The PDK used here is ASAP7 with modified .lib files: the timing, capacitance and power values were changed, while the .lef, .gds and wire RC files are unchanged. All results below are for the modified .lib, and differ from what the original PDK gives.

<file path="config.mk">
export PLATFORM = asap7
export DESIGN_NAME = cplx_add_sub_pipe
export DESIGN_NICKNAME = d
export VERILOG_FILES = /design/src/rtl/cplx_pkg.sv /design/src/rtl/sat_trunc.sv /design/src/rtl/cplx_add_sub_pipe.sv
export SDC_FILE = /design/constraint.sdc
export NUM_CORES = 1
export LEC_CHECK = 0
export BUFFER_PORTS_ARGS = -buffer_cell BUFx2_ASAP7_75t_R
export CORE_ASPECT_RATIO = 1.2
export CORE_MARGIN = 1.2
export CORE_UTILIZATION = 40
export CORNER = WC
export CTS_CLUSTER_DIAMETER = 25
export DETAILED_ROUTE_END_ITERATION = 10
export GPL_TIMING_DRIVEN = 0
export SLEW_MARGIN = 20
export SYNTH_ARGS = -nofsm -noshare
export SYNTH_HDL_FRONTEND = slang
export SYNTH_SLANG_ARGS = --single-unit
export WC_NLDM_LIB_FILES = /design/modified/asap7sc7p5t_AO_RVT_SS_nldm_211120.lib /design/modified/asap7sc7p5t_INVBUF_RVT_SS_nldm_220122.lib /design/modified/asap7sc7p5t_OA_RVT_SS_nldm_211120.lib /design/modified/asap7sc7p5t_SIMPLE_RVT_SS_nldm_211120.lib /design/modified/asap7sc7p5t_SEQ_RVT_SS_nldm_220123.lib
</file>
<file path="constraint.sdc">
# times in ps, capacitances in fF
create_clock -name clk -period 405 [get_ports clk]
set_input_delay 60.75 -clock clk [delete_from_list [all_inputs] [get_ports clk]]
set_output_delay 60.75 -clock clk [all_outputs]
set_load 0.5 [all_outputs]
</file>
<file path="src/rtl/cplx_pkg.sv">
// Shared types and constants for the complex add/sub datapath.
// No logic; default width derives from N_DEF.
// Not applicable: pure declarations.
package cplx_pkg;
  localparam int N_DEF = 3;
  localparam int W = 2**N_DEF;
  localparam logic signed [W-1:0] MAX_POS = {1'b0, {(W-1){1'b1}}};
  localparam logic signed [W-1:0] MAX_NEG = {1'b1, {(W-1){1'b0}}};

  typedef struct packed {
    logic signed [W-1:0] re;
    logic signed [W-1:0] im;
  } cplx_t;

  function automatic int width_of(input int n);
    return 2**n;
  endfunction
endpackage

</file>
<file path="src/rtl/sat_trunc.sv">
// Narrows a signed W+1-bit value to W bits, flagging overflow; ADD_SUB_SAT_EN clamps, else wraps.
// Latency: combinational.
// Backpressure: none.
module sat_trunc #(
  parameter int W = 8
)(
  input  logic signed [W:0]   din,
  output logic signed [W-1:0] dout,
  output logic                ovf
);
  // Top two bits disagree exactly when the value does not fit in W bits.
  assign ovf = din[W] ^ din[W-1];

`ifdef ADD_SUB_SAT_EN
  localparam logic signed [W-1:0] LIM_POS = {1'b0, {(W-1){1'b1}}};
  localparam logic signed [W-1:0] LIM_NEG = {1'b1, {(W-1){1'b0}}};
  assign dout = !ovf ? din[W-1:0] : (din[W] ? LIM_NEG : LIM_POS);
`else
  assign dout = din[W-1:0];
`endif
endmodule

</file>
<file path="src/rtl/cplx_add_sub_pipe.sv">
// Radix-2 butterfly: A+B and A-B with optional /2, overflow flag and counter (ADD_SUB_SAT_EN selects clamp).
// Latency: 2 cycles, 1 transaction/cycle.
// Backpressure: in_ready is combinational from out_ready through both stall stages.
module cplx_add_sub_pipe
  import cplx_pkg::*;
#(
  parameter int N     = 3,
  parameter int CNT_W = 8,
  localparam int W    = width_of(N)
)(
  input  logic                clk,
  input  logic                rst,
  input  logic                in_valid,
  output logic                in_ready,
  input  logic signed [W-1:0] a_re,
  input  logic signed [W-1:0] a_im,
  input  logic signed [W-1:0] b_re,
  input  logic signed [W-1:0] b_im,
  input  logic                scale,
  output logic                out_valid,
  input  logic                out_ready,
  output logic signed [W-1:0] sum_re,
  output logic signed [W-1:0] sum_im,
  output logic signed [W-1:0] dif_re,
  output logic signed [W-1:0] dif_im,
  output logic                ovf,
  output logic [CNT_W-1:0]    ovf_cnt,
  input  logic                cnt_clr
);
  logic              s1_vld, s2_vld, s1_adv, s2_adv;
  logic              s1_scale;
  logic signed [W:0] ext_dat [4];
  logic signed [W:0] s1_dat  [4];
  logic signed [W:0] scl_dat [4];
  logic signed [W-1:0] trn_dat [4];
  logic [3:0]        trn_ovf;

  assign s2_adv    = !s2_vld || out_ready;
  assign s1_adv    = !s1_vld || s2_adv;
  assign in_ready  = s1_adv;
  assign out_valid = s2_vld;

  // Index order throughout: sum_re, sum_im, dif_re, dif_im.
  always_comb begin
    ext_dat[0] = {a_re[W-1], a_re} + {b_re[W-1], b_re};
    ext_dat[1] = {a_im[W-1], a_im} + {b_im[W-1], b_im};
    ext_dat[2] = {a_re[W-1], a_re} - {b_re[W-1], b_re};
    ext_dat[3] = {a_im[W-1], a_im} - {b_im[W-1], b_im};
  end

  always_ff @(posedge clk or posedge rst) begin
    if (rst) begin
      s1_vld   <= 1'b0;
      s1_scale <= 1'b0;
      for (int i = 0; i < 4; i++) s1_dat[i] <= '0;
    end else if (s1_adv) begin
      s1_vld <= in_valid;
      if (in_valid) begin
        s1_scale <= scale;
        for (int i = 0; i < 4; i++) s1_dat[i] <= ext_dat[i];
      end
    end
  end

  always_comb begin
    for (int i = 0; i < 4; i++)
      scl_dat[i] = s1_scale ? (s1_dat[i] >>> 1) : s1_dat[i];
  end

  for (genvar g = 0; g < 4; g++) begin : g_trn
    sat_trunc #(.W(W)) u_sat_trunc (
      .din  (scl_dat[g]),
      .dout (trn_dat[g]),
      .ovf  (trn_ovf[g])
    );
  end

  always_ff @(posedge clk or posedge rst) begin
    if (rst) begin
      s2_vld <= 1'b0;
      sum_re <= '0;
      sum_im <= '0;
      dif_re <= '0;
      dif_im <= '0;
      ovf    <= 1'b0;
    end else if (s2_adv) begin
      s2_vld <= s1_vld;
      if (s1_vld) begin
        sum_re <= trn_dat[0];
        sum_im <= trn_dat[1];
        dif_re <= trn_dat[2];
        dif_im <= trn_dat[3];
        ovf    <= |trn_ovf;
      end
    end
  end

  always_ff @(posedge clk or posedge rst) begin
    if (rst)
      ovf_cnt <= '0;
    else if (cnt_clr)
      ovf_cnt <= '0;
    else if (s2_vld && out_ready && ovf && (ovf_cnt != {CNT_W{1'b1}}))
      ovf_cnt <= ovf_cnt + CNT_W'(1);
  end
endmodule

</file>
<file path="asap7_excerpts/config.mk">
# Excerpt of asap7/config.mk
# The design's config.mk overrides what is set with ?=.
export DONT_USE_CELLS          = *x1p*_ASAP7* *xp*_ASAP7*
export DONT_USE_CELLS          += SDF* ICG*
export IO_PLACER_H             ?= M4
export IO_PLACER_V             ?= M5
export MIN_ROUTING_LAYER       ?= M2
export MIN_CLK_ROUTING_LAYER   ?= M4
export MAX_ROUTING_LAYER       ?= M7
</file>
<file path="asap7_excerpts/tech.lef">
# Excerpt of asap7/lef/asap7_tech_1x_201209.lef
LAYER M1
  TYPE ROUTING ;
  DIRECTION VERTICAL ;
  PITCH 0.036 ;
  WIDTH 0.018 ;
END M1
LAYER M2
  TYPE ROUTING ;
  DIRECTION HORIZONTAL ;
  WIDTH 0.018 ;
  PITCH 0.045 0.036 ;
END M2
LAYER M3
  TYPE ROUTING ;
  DIRECTION VERTICAL ;
  PITCH 0.036 ;
  WIDTH 0.018 ;
END M3
LAYER M4
  TYPE ROUTING ;
  DIRECTION HORIZONTAL ;
  PITCH 0.048 ;
  WIDTH 0.024 ;
END M4
LAYER M5
  TYPE ROUTING ;
  DIRECTION VERTICAL ;
  PITCH 0.048 ;
  WIDTH 0.024 ;
END M5
LAYER M6
  TYPE ROUTING ;
  DIRECTION HORIZONTAL ;
  PITCH 0.064 ;
  WIDTH 0.032 ;
END M6
LAYER M7
  TYPE ROUTING ;
  DIRECTION VERTICAL ;
  PITCH 0.064 ;
  WIDTH 0.032 ;
  TYPE ROUTING ;
  DIRECTION VERTICAL ;
END M7
# Excerpt of asap7/lef/asap7sc7p5t_28_R_1x_220121a.lef
SITE asap7sc7p5t
  CLASS CORE ;
  SIZE 0.054 BY 0.270 ;
END asap7sc7p5t
</file>
<file path="asap7_excerpts/setRC.tcl">
# Excerpt of asap7/setRC.tcl
# Resistance in kohm and capacitance in fF, per um of wire. Final timing uses extracted values instead.
set_layer_rc -layer M2 -resistance 4.62311E-02 -capacitance 1.84542E-01
set_layer_rc -layer M3 -resistance 3.63251E-02 -capacitance 1.53955E-01
set_layer_rc -layer M4 -resistance 2.03083E-02 -capacitance 1.89434E-01
set_layer_rc -layer M5 -resistance 1.93005E-02 -capacitance 1.71593E-01
set_layer_rc -layer M6 -resistance 1.18619E-02 -capacitance 1.76146E-01
set_layer_rc -layer M7 -resistance 1.25311E-02 -capacitance 1.47030E-01
set_wire_rc -signal -resistance 3.23151E-02 -capacitance 1.73323E-01
set_wire_rc -clock -resistance 5.13971E-02 -capacitance 1.44549E-01
</file>
<file path="asap7_excerpts/modified/cells.lib">
/* modified .lib: these are not the original PDK's values */
/* An excerpt, not the whole library; the values are the modified ones that the flow read. Cells:
   for some kinds of gate, the type with the most total area after synthesis. It also covers part of
   the worst setup path after synthesis. Delay tables are given for some arcs of that path, cut to
   the rows and columns near its slews and loads. Of an arc's conditions, only those that set its
   delay on the path are kept. Further tables are examples, with their first few index points only.
   All files have the units and conditions of the first. Other cells, attributes and tables are
   omitted. */
/* /design/modified/asap7sc7p5t_AO_RVT_SS_nldm_211120.lib (modified) */
library (asap7sc7p5t_AO_RVT_SS_nldm_211120) {
  delay_model : table_lookup;
  capacitive_load_unit (1,ff);
  leakage_power_unit : "1pW";
  time_unit : "1ps";
  voltage_unit : "1V";
  input_threshold_pct_fall : 50;
  input_threshold_pct_rise : 50;
  nom_voltage : 0.63;
  output_threshold_pct_fall : 50;
  output_threshold_pct_rise : 50;
  slew_lower_threshold_pct_fall : 10;
  slew_lower_threshold_pct_rise : 10;
  slew_upper_threshold_pct_fall : 90;
  slew_upper_threshold_pct_rise : 90;
  lu_table_template (delay_template_7x7_x1) {
    variable_1 : input_net_transition;
    variable_2 : total_output_net_capacitance;
  }
  power_lut_template (power_template_7x7_x1) {
    variable_1 : input_transition_time;
    variable_2 : total_output_net_capacitance;
  }
  cell (AO21x1_ASAP7_75t_R) {
    area : 0.08748;
    leakage_power () {
      value : 2856.07;
    }
    pin (Y) {
      direction : output;
      function : "(A1 * A2) + (B)";
      max_capacitance : 46.08;
      internal_power () {
        related_pin : "B";
        when : "(!A1 * !A2)";
        rise_power (power_template_7x7_x1) {
          index_1 ("5, 10");
          index_2 ("0.72, 1.44, 2.88");
          values ( \
            "0.0693566, 0.0716318, 0.0733706", \
            "0.0673476, 0.0697108, 0.0716139" \
          );
        }
      }
    }
    pin (A1) {
      direction : input;
      capacitance : 0.42704;
    }
    pin (A2) {
      direction : input;
      capacitance : 0.438449;
    }
    pin (B) {
      direction : input;
      capacitance : 0.439187;
    }
  }
  cell (AOI21x1_ASAP7_75t_R) {
    area : 0.11664;
    pin (Y) {
      direction : output;
      function : "(!A1 * !B) + (!A2 * !B)";
      max_capacitance : 23.04;
      timing () {
        related_pin : "B";
        timing_sense : negative_unate;
        timing_type : combinational;
        when : "(A1 * !A2)";
        cell_rise (delay_template_7x7_x1) {
          index_1 ("5, 10");
          index_2 ("0.36, 0.72, 1.44");
          values ( \
            "6.61872, 7.87592, 10.3252", \
            "7.29773, 8.57241, 11.0442" \
          );
        }
      }
    }
    pin (A1) {
      direction : input;
      capacitance : 0.854443;
    }
    pin (A2) {
      direction : input;
      capacitance : 0.734842;
    }
    pin (B) {
      direction : input;
      capacitance : 0.88507;
    }
  }
}
/* /design/modified/asap7sc7p5t_INVBUF_RVT_SS_nldm_220122.lib (modified) */
library (asap7sc7p5t_INVBUF_RVT_SS_nldm_211120) {
  lu_table_template (delay_template_7x7_x1) {
    variable_1 : input_net_transition;
    variable_2 : total_output_net_capacitance;
  }
  cell (BUFx2_ASAP7_75t_R) {
    area : 0.0729;
    leakage_power () {
      value : 4092.4;
    }
    pin (Y) {
      direction : output;
      function : "A";
      max_capacitance : 92.16;
      timing () {
        related_pin : "A";
        timing_sense : positive_unate;
        timing_type : combinational;
        cell_fall (delay_template_7x7_x1) {
          index_1 ("5, 10, 20");
          index_2 ("2.88, 5.76");
          values ( \
            "21.3426, 26.5564", \
            "22.4231, 27.6442", \
            "24.8206, 30.0348" \
          );
        }
      }
    }
    pin (A) {
      direction : input;
      capacitance : 0.46598;
    }
  }
  cell (INVx1_ASAP7_75t_R) {
    area : 0.04374;
    leakage_power () {
      value : 1287.03;
    }
    pin (Y) {
      direction : output;
      function : "!A";
      max_capacitance : 46.08;
      timing () {
        related_pin : "A";
        timing_sense : negative_unate;
        timing_type : combinational;
        cell_rise (delay_template_7x7_x1) {
          index_1 ("5, 10");
          index_2 ("0.72, 1.44, 2.88");
          values ( \
            "6.2597, 9.21268, 15.0436", \
            "7.37447, 10.3478, 16.1854" \
          );
        }
      }
    }
    pin (A) {
      direction : input;
      capacitance : 0.601917;
    }
  }
}
/* /design/modified/asap7sc7p5t_OA_RVT_SS_nldm_211120.lib (modified) */
library (asap7sc7p5t_OA_RVT_SS_nldm_211120) {
  lu_table_template (delay_template_7x7_x1) {
    variable_1 : input_net_transition;
    variable_2 : total_output_net_capacitance;
  }
  cell (OA211x2_ASAP7_75t_R) {
    area : 0.11664;
    leakage_power () {
      value : 3232.4;
    }
    pin (Y) {
      direction : output;
      function : "(A1 * B * C) + (A2 * B * C)";
      max_capacitance : 92.16;
    }
    pin (A1) {
      direction : input;
      capacitance : 0.420842;
    }
    pin (A2) {
      direction : input;
      capacitance : 0.447705;
    }
    pin (B) {
      direction : input;
      capacitance : 0.339396;
    }
    pin (C) {
      direction : input;
      capacitance : 0.348895;
    }
  }
  cell (OA221x2_ASAP7_75t_R) {
    area : 0.23328;
    pin (Y) {
      direction : output;
      function : "(A1 * B1 * C) + (A1 * B2 * C) + (A2 * B1 * C) + (A2 * B2 * C)";
      max_capacitance : 92.16;
      timing () {
        related_pin : "C";
        timing_sense : positive_unate;
        timing_type : combinational;
        when : "(A1 * !A2 * B1 * !B2)";
        cell_fall (delay_template_7x7_x1) {
          index_1 ("5, 10, 20");
          index_2 ("1.44, 2.88");
          values ( \
            "18.5874, 21.311", \
            "19.2826, 22.0481", \
            "20.8732, 23.5871" \
          );
        }
      }
    }
    pin (A1) {
      direction : input;
      capacitance : 0.747158;
    }
    pin (A2) {
      direction : input;
      capacitance : 0.802309;
    }
    pin (B1) {
      direction : input;
      capacitance : 0.730134;
    }
    pin (B2) {
      direction : input;
      capacitance : 0.787859;
    }
    pin (C) {
      direction : input;
      capacitance : 0.780616;
    }
  }
}
/* /design/modified/asap7sc7p5t_SIMPLE_RVT_SS_nldm_211120.lib (modified) */
library (asap7sc7p5t_SIMPLE_RVT_SS_nldm_211120) {
  lu_table_template (delay_template_7x7_x1) {
    variable_1 : input_net_transition;
    variable_2 : total_output_net_capacitance;
  }
  power_lut_template (power_template_7x7_x1) {
    variable_1 : input_transition_time;
    variable_2 : total_output_net_capacitance;
  }
  cell (AND2x2_ASAP7_75t_R) {
    area : 0.08748;
    leakage_power () {
      value : 3297.35;
    }
    pin (Y) {
      direction : output;
      function : "(A * B)";
      max_capacitance : 92.16;
    }
    pin (A) {
      direction : input;
      capacitance : 0.447496;
    }
    pin (B) {
      direction : input;
      capacitance : 0.490388;
    }
  }
  cell (AND3x1_ASAP7_75t_R) {
    area : 0.08748;
    pin (Y) {
      direction : output;
      function : "(A * B * C)";
      max_capacitance : 46.08;
      timing () {
        related_pin : "B";
        timing_sense : positive_unate;
        timing_type : combinational;
        cell_fall (delay_template_7x7_x1) {
          index_1 ("20, 40, 80");
          index_2 ("0.72, 1.44");
          values ( \
            "14.6817, 16.8916", \
            "18.1064, 20.3763", \
            "22.6648, 25.0389" \
          );
        }
      }
    }
    pin (A) {
      direction : input;
      capacitance : 0.548668;
    }
    pin (B) {
      direction : input;
      capacitance : 0.511133;
    }
    pin (C) {
      direction : input;
      capacitance : 0.510343;
    }
  }
  cell (FAx1_ASAP7_75t_R) {
    area : 0.20412;
    pin (CON) {
      direction : output;
      function : "(!A * !B) + (!A * !CI) + (!B * !CI)";
      max_capacitance : 46.08;
    }
    pin (SN) {
      direction : output;
      function : "(A * B * !CI) + (A * !B * CI) + (!A * B * CI) + (!A * !B * !CI)";
      max_capacitance : 46.08;
      timing () {
        related_pin : "CI";
        timing_sense : positive_unate;
        timing_type : combinational;
        when : "(!A * B)";
        cell_fall (delay_template_7x7_x1) {
          index_1 ("10, 20");
          index_2 ("0.72, 1.44");
          values ( \
            "53.4118, 74.1019", \
            "56.09, 76.6968" \
          );
        }
      }
    }
    pin (A) {
      direction : input;
      capacitance : 1.69823;
    }
    pin (B) {
      direction : input;
      capacitance : 1.85817;
    }
    pin (CI) {
      direction : input;
      capacitance : 1.41006;
    }
  }
  cell (MAJx2_ASAP7_75t_R) {
    area : 0.13122;
    leakage_power () {
      value : 6161.59;
    }
    pin (Y) {
      direction : output;
      function : "(A * B) + (A * C) + (B * C)";
      max_capacitance : 92.16;
    }
    pin (A) {
      direction : input;
      capacitance : 0.561439;
    }
    pin (B) {
      direction : input;
      capacitance : 1.05669;
    }
    pin (C) {
      direction : input;
      capacitance : 0.891447;
    }
  }
  cell (NAND2x1_ASAP7_75t_R) {
    area : 0.08748;
    leakage_power () {
      value : 1835.82;
    }
    pin (Y) {
      direction : output;
      function : "(!A) + (!B)";
      max_capacitance : 46.08;
      timing () {
        related_pin : "A";
        timing_sense : negative_unate;
        timing_type : combinational;
        cell_rise (delay_template_7x7_x1) {
          index_1 ("5, 10");
          index_2 ("0.72, 1.44");
          values ( \
            "10.8693, 14.3158", \
            "12.0632, 15.5393" \
          );
        }
      }
    }
    pin (A) {
      direction : input;
      capacitance : 0.952646;
    }
    pin (B) {
      direction : input;
      capacitance : 0.952177;
    }
  }
  cell (NOR2x1_ASAP7_75t_R) {
    area : 0.08748;
    leakage_power () {
      value : 2434.55;
    }
    pin (Y) {
      direction : output;
      function : "(!A * !B)";
      max_capacitance : 46.08;
      timing () {
        related_pin : "A";
        timing_sense : negative_unate;
        timing_type : combinational;
        cell_rise (delay_template_7x7_x1) {
          index_1 ("5, 10");
          index_2 ("0.72, 1.44, 2.88");
          values ( \
            "8.36682, 11.1569, 16.6761", \
            "9.34608, 12.1568, 17.6987" \
          );
        }
      }
    }
    pin (A) {
      direction : input;
      capacitance : 0.68635;
    }
    pin (B) {
      direction : input;
      capacitance : 0.697627;
    }
  }
  cell (OR2x2_ASAP7_75t_R) {
    area : 0.08748;
    leakage_power () {
      value : 4574.66;
    }
    pin (Y) {
      direction : output;
      function : "(A) + (B)";
      max_capacitance : 92.16;
      timing () {
        related_pin : "B";
        timing_sense : positive_unate;
        timing_type : combinational;
        cell_fall (delay_template_7x7_x1) {
          index_1 ("5, 10, 20, 40");
          index_2 ("1.44, 2.88");
          values ( \
            "26.3929, 30.3488", \
            "27.3385, 31.3072", \
            "29.4841, 33.4622", \
            "34.2275, 38.1741" \
          );
        }
      }
    }
    pin (A) {
      direction : input;
      capacitance : 0.444652;
    }
    pin (B) {
      direction : input;
      capacitance : 0.457612;
    }
  }
  cell (TIEHIx1_ASAP7_75t_R) {
    area : 0.04374;
    leakage_power () {
      value : 2.34732;
    }
    pin (H) {
      direction : output;
      function : "1";
    }
  }
  cell (XNOR2x2_ASAP7_75t_R) {
    area : 0.16038;
    leakage_power () {
      value : 6297.52;
    }
    pin (Y) {
      direction : output;
      function : "(A * B) + (!A * !B)";
      max_capacitance : 92.16;
      timing () {
        related_pin : "A";
        timing_sense : positive_unate;
        timing_type : combinational;
        when : "B";
        cell_rise (delay_template_7x7_x1) {
          index_1 ("5, 10");
          index_2 ("1.44, 2.88, 5.76");
          values ( \
            "27.7143, 32.829, 41.6662", \
            "28.8644, 33.9809, 42.8191" \
          );
        }
      }
      internal_power () {
        related_pin : "B";
        when : "!A";
        rise_power (power_template_7x7_x1) {
          index_1 ("5, 10");
          index_2 ("1.44, 2.88");
          values ( \
            "0.394724, 0.400355", \
            "0.391112, 0.396625" \
          );
        }
      }
    }
    pin (A) {
      direction : input;
      capacitance : 0.75784;
    }
    pin (B) {
      direction : input;
      capacitance : 0.721384;
    }
  }
}
/* /design/modified/asap7sc7p5t_SEQ_RVT_SS_nldm_220123.lib (modified) */
library (asap7sc7p5t_SEQ_RVT_SS_nldm_220123) {
  lu_table_template (delay_template_7x7) {
    variable_1 : input_net_transition;
    variable_2 : total_output_net_capacitance;
  }
  power_lut_template (passive_power_template_7x1) {
    variable_1 : input_transition_time;
  }
  cell (DFFASRHQNx1_ASAP7_75t_R) {
    area : 0.37908;
    leakage_power () {
      value : 7928.69;
    }
    pin (QN) {
      direction : output;
      function : "IQN";
      max_capacitance : 46.08;
      timing () {
        related_pin : "CLK";
        timing_sense : non_unate;
        timing_type : rising_edge;
        cell_rise (delay_template_7x7) {
          index_1 ("5, 10, 20");
          index_2 ("0.72, 1.44");
          values ( \
            "42.9843, 47.6189", \
            "44.0343, 48.6772", \
            "46.1537, 50.8011" \
          );
        }
      }
    }
    pin (CLK) {
      direction : input;
      capacitance : 0.464361;
      internal_power () {
        when : "(!D * !RESETN * !SETN * !QN)";
        rise_power (passive_power_template_7x1) {
          index_1 ("5, 10, 20");
          values ( \
            "0.137974, 0.136952, 0.135334" \
          );
        }
      }
    }
    pin (D) {
      direction : input;
      capacitance : 0.564758;
    }
    pin (RESETN) {
      direction : input;
      capacitance : 0.753307;
    }
    pin (SETN) {
      direction : input;
      capacitance : 1.09826;
    }
    ff (IQN,IQNN) {
      clear : "!SETN";
      clocked_on : "CLK";
      next_state : "!D";
      preset : "!RESETN";
    }
  }
}
</file>
(results with the modified .lib)
The excerpt's cells in the synthesized netlist
{"cell_type": "DFFASRHQNx1", "n": 78, "total_area_um2": 29.568}
{"cell_type": "AO21x1", "n": 69, "total_area_um2": 6.036}
{"cell_type": "XNOR2x2", "n": 32, "total_area_um2": 5.132}
{"cell_type": "OA211x2", "n": 43, "total_area_um2": 5.016}
{"cell_type": "INVx1", "n": 96, "total_area_um2": 4.199}
{"cell_type": "NAND2x1", "n": 47, "total_area_um2": 4.112}
{"cell_type": "AND2x2", "n": 30, "total_area_um2": 2.624}
{"cell_type": "BUFx2", "n": 27, "total_area_um2": 1.968}
{"cell_type": "MAJx2", "n": 15, "total_area_um2": 1.968}
{"cell_type": "FAx1", "n": 6, "total_area_um2": 1.225}
{"cell_type": "AND3x1", "n": 11, "total_area_um2": 0.962}
{"cell_type": "OR2x2", "n": 11, "total_area_um2": 0.962}
{"cell_type": "AOI21x1", "n": 7, "total_area_um2": 0.816}
{"cell_type": "NOR2x1", "n": 5, "total_area_um2": 0.437}
{"cell_type": "OA221x2", "n": 1, "total_area_um2": 0.233}
{"cell_type": "TIEHIx1", "n": 1, "total_area_um2": 0.044}
{"cell_type": "types not in the excerpt (16)", "n": 53, "total_area_um2": 6.751}
{"cell_type": "total", "n": 532, "total_area_um2": 72.054}

Cell delays on the worst setup path before layout
No wires, ideal clock.
{"block": "synth_launch", "kind": "input to register", "port_arrival_ps": 60.8}
{"cell_type": "BUFx2", "arc": "A -> Y", "edges": "fall -> fall", "input_transition_ps": 0.0, "fanout": 8, "load_cap_fF": 4.25, "arc_delay_ps": 22.7, "t_out_ps": 83.5}
{"cell_type": "OR2x2", "arc": "B -> Y", "edges": "fall -> fall", "input_transition_ps": 18.7, "fanout": 3, "load_cap_fF": 1.43, "arc_delay_ps": 29.2, "t_out_ps": 112.7}
{"cell_type": "OA21x2", "arc": "B -> Y", "edges": "fall -> fall", "input_transition_ps": 13.3, "fanout": 1, "load_cap_fF": 0.78, "arc_delay_ps": 12.7, "t_out_ps": 125.3}
{"cell_type": "OA221x2", "arc": "C -> Y", "edges": "fall -> fall", "input_transition_ps": 7.2, "fanout": 1, "load_cap_fF": 0.44, "arc_delay_ps": 17.0, "t_out_ps": 142.3}
{"cell_type": "OR2x2", "arc": "A -> Y", "edges": "fall -> fall", "input_transition_ps": 8.0, "fanout": 2, "load_cap_fF": 1.54, "arc_delay_ps": 27.9, "t_out_ps": 170.2}
{"cell_type": "MAJx2", "arc": "C -> Y", "edges": "fall -> fall", "input_transition_ps": 13.8, "fanout": 1, "load_cap_fF": 0.89, "arc_delay_ps": 38.7, "t_out_ps": 208.9}
{"cell_type": "MAJx2", "arc": "C -> Y", "edges": "fall -> fall", "input_transition_ps": 15.2, "fanout": 1, "load_cap_fF": 1.41, "arc_delay_ps": 40.9, "t_out_ps": 249.9}
{"cell_type": "FAx1", "arc": "CI -> SN", "edges": "fall -> fall", "input_transition_ps": 17.6, "fanout": 1, "load_cap_fF": 0.50, "arc_delay_ps": 49.2, "t_out_ps": 299.1}
{"cell_type": "AND3x1", "arc": "B -> Y", "edges": "fall -> fall", "input_transition_ps": 30.8, "fanout": 1, "load_cap_fF": 0.88, "arc_delay_ps": 17.0, "t_out_ps": 316.1}
{"cell_type": "AOI21x1", "arc": "B -> Y", "edges": "fall -> rise", "input_transition_ps": 8.0, "fanout": 1, "load_cap_fF": 0.56, "arc_delay_ps": 7.7, "t_out_ps": 323.9}
{"block": "synth_path_end", "arrival_time_ps": 323.9, "t_required_ps": 385.9, "path_slack_ps": 62.0}

(results with the modified .lib)
==> flow_metrics.tcl <==
set metrics [dict create \
    path_common_cell "MAJx2" \
    p_clk_share_pct 27.1 \
    n_antenna_cell 0 \
    cts_tree "built" \
    intPower_uw 295 \
    switching_share_pct 38.1 \
    routedWlPerCell_um 1.81 \
    hold_class "in2reg" \
    final_common_cell "BUFx2" \
    io-pin-count 81 \
    layout.cells.non_filler 809 \
    grt_use_total_pct 7.27 \
    layout_setup_ws_ps 84.6 \
    crit_slowest_cell "FAx1" \
    netlist_instances 532 \
    finalNetCount 742 \
    fmax_ghz 3.12 \
    wl_um 1460 \
    syn_to_final_growth_pct 20.9 \
    multiInputGateArea_um2 36.3 \
    power_uw 479 \
    synth_top_cell_area_share_pct 41.0 \
    die_y_um 17.1 \
    seqPwrFrac_pct 32.4 \
    setup_tns_ps 0 \
    maxCapViolations 0 \
    cts_max_level 3 \
    clk_pin_slew_ps 26 \
    ctsRootBufferMaster "BUFx4" \
    required_ps 444 \
    slew_violations 0 \
    critPathArrivalTime_ps 360 \
    final_cell_mix "BUFx2 (104), INVx1 (95), DFFASRHQNx1 (78), TIEHIx1 (78), AO21x1 (69)" \
    cp_max_fo 5 \
    clock_skew_ps 4.37 \
    path_buf_inv 1 \
    cts_made_buffers 9 \
    synth_area_leaders "DFFASRHQNx1 (41%), AO21x1 (8.4%), XNOR2x2 (7.1%), OA211x2 (7.0%), INVx1 (5.8%)" \
    drive_above_1_share_pct 39.7 \
    vias 5063 \
    drt_iter0_markers 109 \
    dr.pass1.iters 4 \
    synth_top_area_cell "DFFASRHQNx1" \
    cts.hold.buffers_added 0 \
    start_util_pct 41.3 \
    seq_area_um2 29.6 \
    power_switching_uw 183 \
    ys_ff_latch 78 \
    slew_headroom_pct 69.3 \
    grt_pass1_vias 4911 \
    p_leak_uw 1.49 \
    core_area_um2 175 \
    fin_crit_sh_pct 79.1 \
    status "finished clean" \
    n_fill_cell 979 \
    worstMarginPinSlew_ps 98.3 \
    ys_seq_area_share_pct 41.0 \
    place.port_buffers 76 \
    dp.cells 793 \
    row_count 53 \
    fin_area_um2 87.1 \
    power_density_mw_per_mm2 5500 \
    dpl_worst_slack_ps 27.0 \
    synth_cell_types 32 \
    ant_nets 0 \
    grt-ovfl-total 0 \
    avgSynthCellArea_um2 0.135 \
    globalplace.congestion 0.556 \
    clockBufferDepth 2 \
    hold_viol 0 \
    drcViolationCount 0 \
    power_frac_comb_pct 40.5 \
    grt_start_max_net_pins 35 \
    dieArea_um2 251 \
    setup_violations 0 \
    crit_chain "BUFx2 > AND2x4 > MAJx2 > OA221x2 > OR2x2 > MAJx2 > MAJx2 > FAx1 > AND3x1 > AOI21x1" \
    crit_path_end_kind "register" \
    hpwl_um 1200 \
    fin_crit_ps 320 \
    r2r_slack_ps 130 \
    start_kind "primary input" \
    rsz0062_at_grt "false" \
    placed_area_um2 84.7 \
    yosys_warnings 1 \
    slowest_delay_ps 53 \
    vdd_drop_max_uv 1510 \
    grt_pass1_wl_um 2350 \
    post-cts-setup-buffers 0 \
    cts.sinks 78 \
    clk_latency_ps 59 \
    syn-cell-area_um2 72.1 \
    vias_per_cell 6.26 \
    critical_path.top_delay_family "adder cells" \
    die_w_um 14.7 \
    cts.repair.resized 0 \
    critPathKind "in2reg" \
]
-- kinds of logic (layout without fill, tap and decap cells) --
| family | Yosys count | in the layout | synth area share [%] |
|---|---|---|---|
| fa+ha+maj | 21 | 21 | 4.43 |
| xor+xnor | 39 | 39 | 8.68 |
| simple gates | 121 | 121 | 15.2 |
| flops | 78 | 78 | 41.0 |
| compound gates | 149 | 149 | 22.0 |
| buf+inv | 123 | 217 | 8.56 |
| other cells | 1 | 78 | 0.0607 |
-- registers in the layout, summed over array words and instances, names as in the netlist --
register	flops
s1_dat	34
ovf	1
dif_im	8
dif_re	8
sum_im	8
s1_scale	1
s1_vld	1
sum_re	8
out_valid	1
ovf_cnt	8
-- metrics by stage --
step	util, %	hold WS (ps)
2_1_floorplan	-	42.3
3_3_place_gp	48.1	43.8
3_5_place_dp	48.5	44.7
4_1_cts	49.9	6.99
5_1_grt	49.9	4.42
6_report	49.9	7.85
-- power by group through the flow --
stage	registers (uW)	logic, uW	clock network (uW)
2_1_floorplan	155	146	0
5_1_grt	158	208	137
4_1_cts	155	196	132
6_report	155	194	130
3_3_place_gp	157	193	0
3_5_place_dp	158	196	0
-- synth_stat cells (all sizes together) --
cell type	instances
NOR2	5
OR3	4
TIEHI	1
FA	6
OAI21	2
AOI21	7
NAND2	47
AND3	11
MAJ	15
XNOR2	32
OA221	1
INV	96
AND2	31
AOI221	1
OA21	14
OR5	2
AO21	69
OR4	6
AND4	2
OR2	11
DFFASRHQN	78
AO221	2
BUF	27
AOI211	1
OA222	1
OA211	43
XOR2	7
AO31	2
AO22	6
NAND3	1
NOR3	1
-- worst register-to-register path, delay by kind of cell, from the launching register on --
| family | cells | stage delay, ps |
|---|---|---|
| buf+inv | 2 | 72 |
| compound gates | 1 | 16 |
| flops | 1 | 68 |
| simple gates | 3 | 102 |
-- metal layers --
layer	part of all wire [%]	wire length [um]	track usage, %	vias up
M6	0	0	0	0
M7	0	0	0	-
M4	6.7	98	1.83	44
M1	-	-	-	1983
M3	51	739	14.9	199
M5	2.6	38	2.11	0
M2	40	585	16.5	2837
-- path summary, 6_finish.rpt --
path	cells after the start	endpoint	start
setup reg to reg	6	s1_dat[6]	out_valid
setup / recovery	10	s1_dat[25]	b_im[0]
hold reg to reg	1	s1_dat[18]	s1_dat[18]
hold / removal	2	ovf_cnt[7]	cnt_clr
min in group asynchronous	2	sum_im[1]	rst
max in group asynchronous	4	ovf_cnt[0]	rst
-- area by class of cell --
cell class              instances  area share, %
plain buffers                  27           2.26
multi-input cells             330           41.6
well taps                     106           3.55
repair buffers                 78           7.10
clock inverters                 1          0.100
tie cells                      78           3.92
clock buffers                  15           2.64
flip-flops and latches         78           33.9
inverters                      96           4.85
Power figures use the tool's default switching activity.
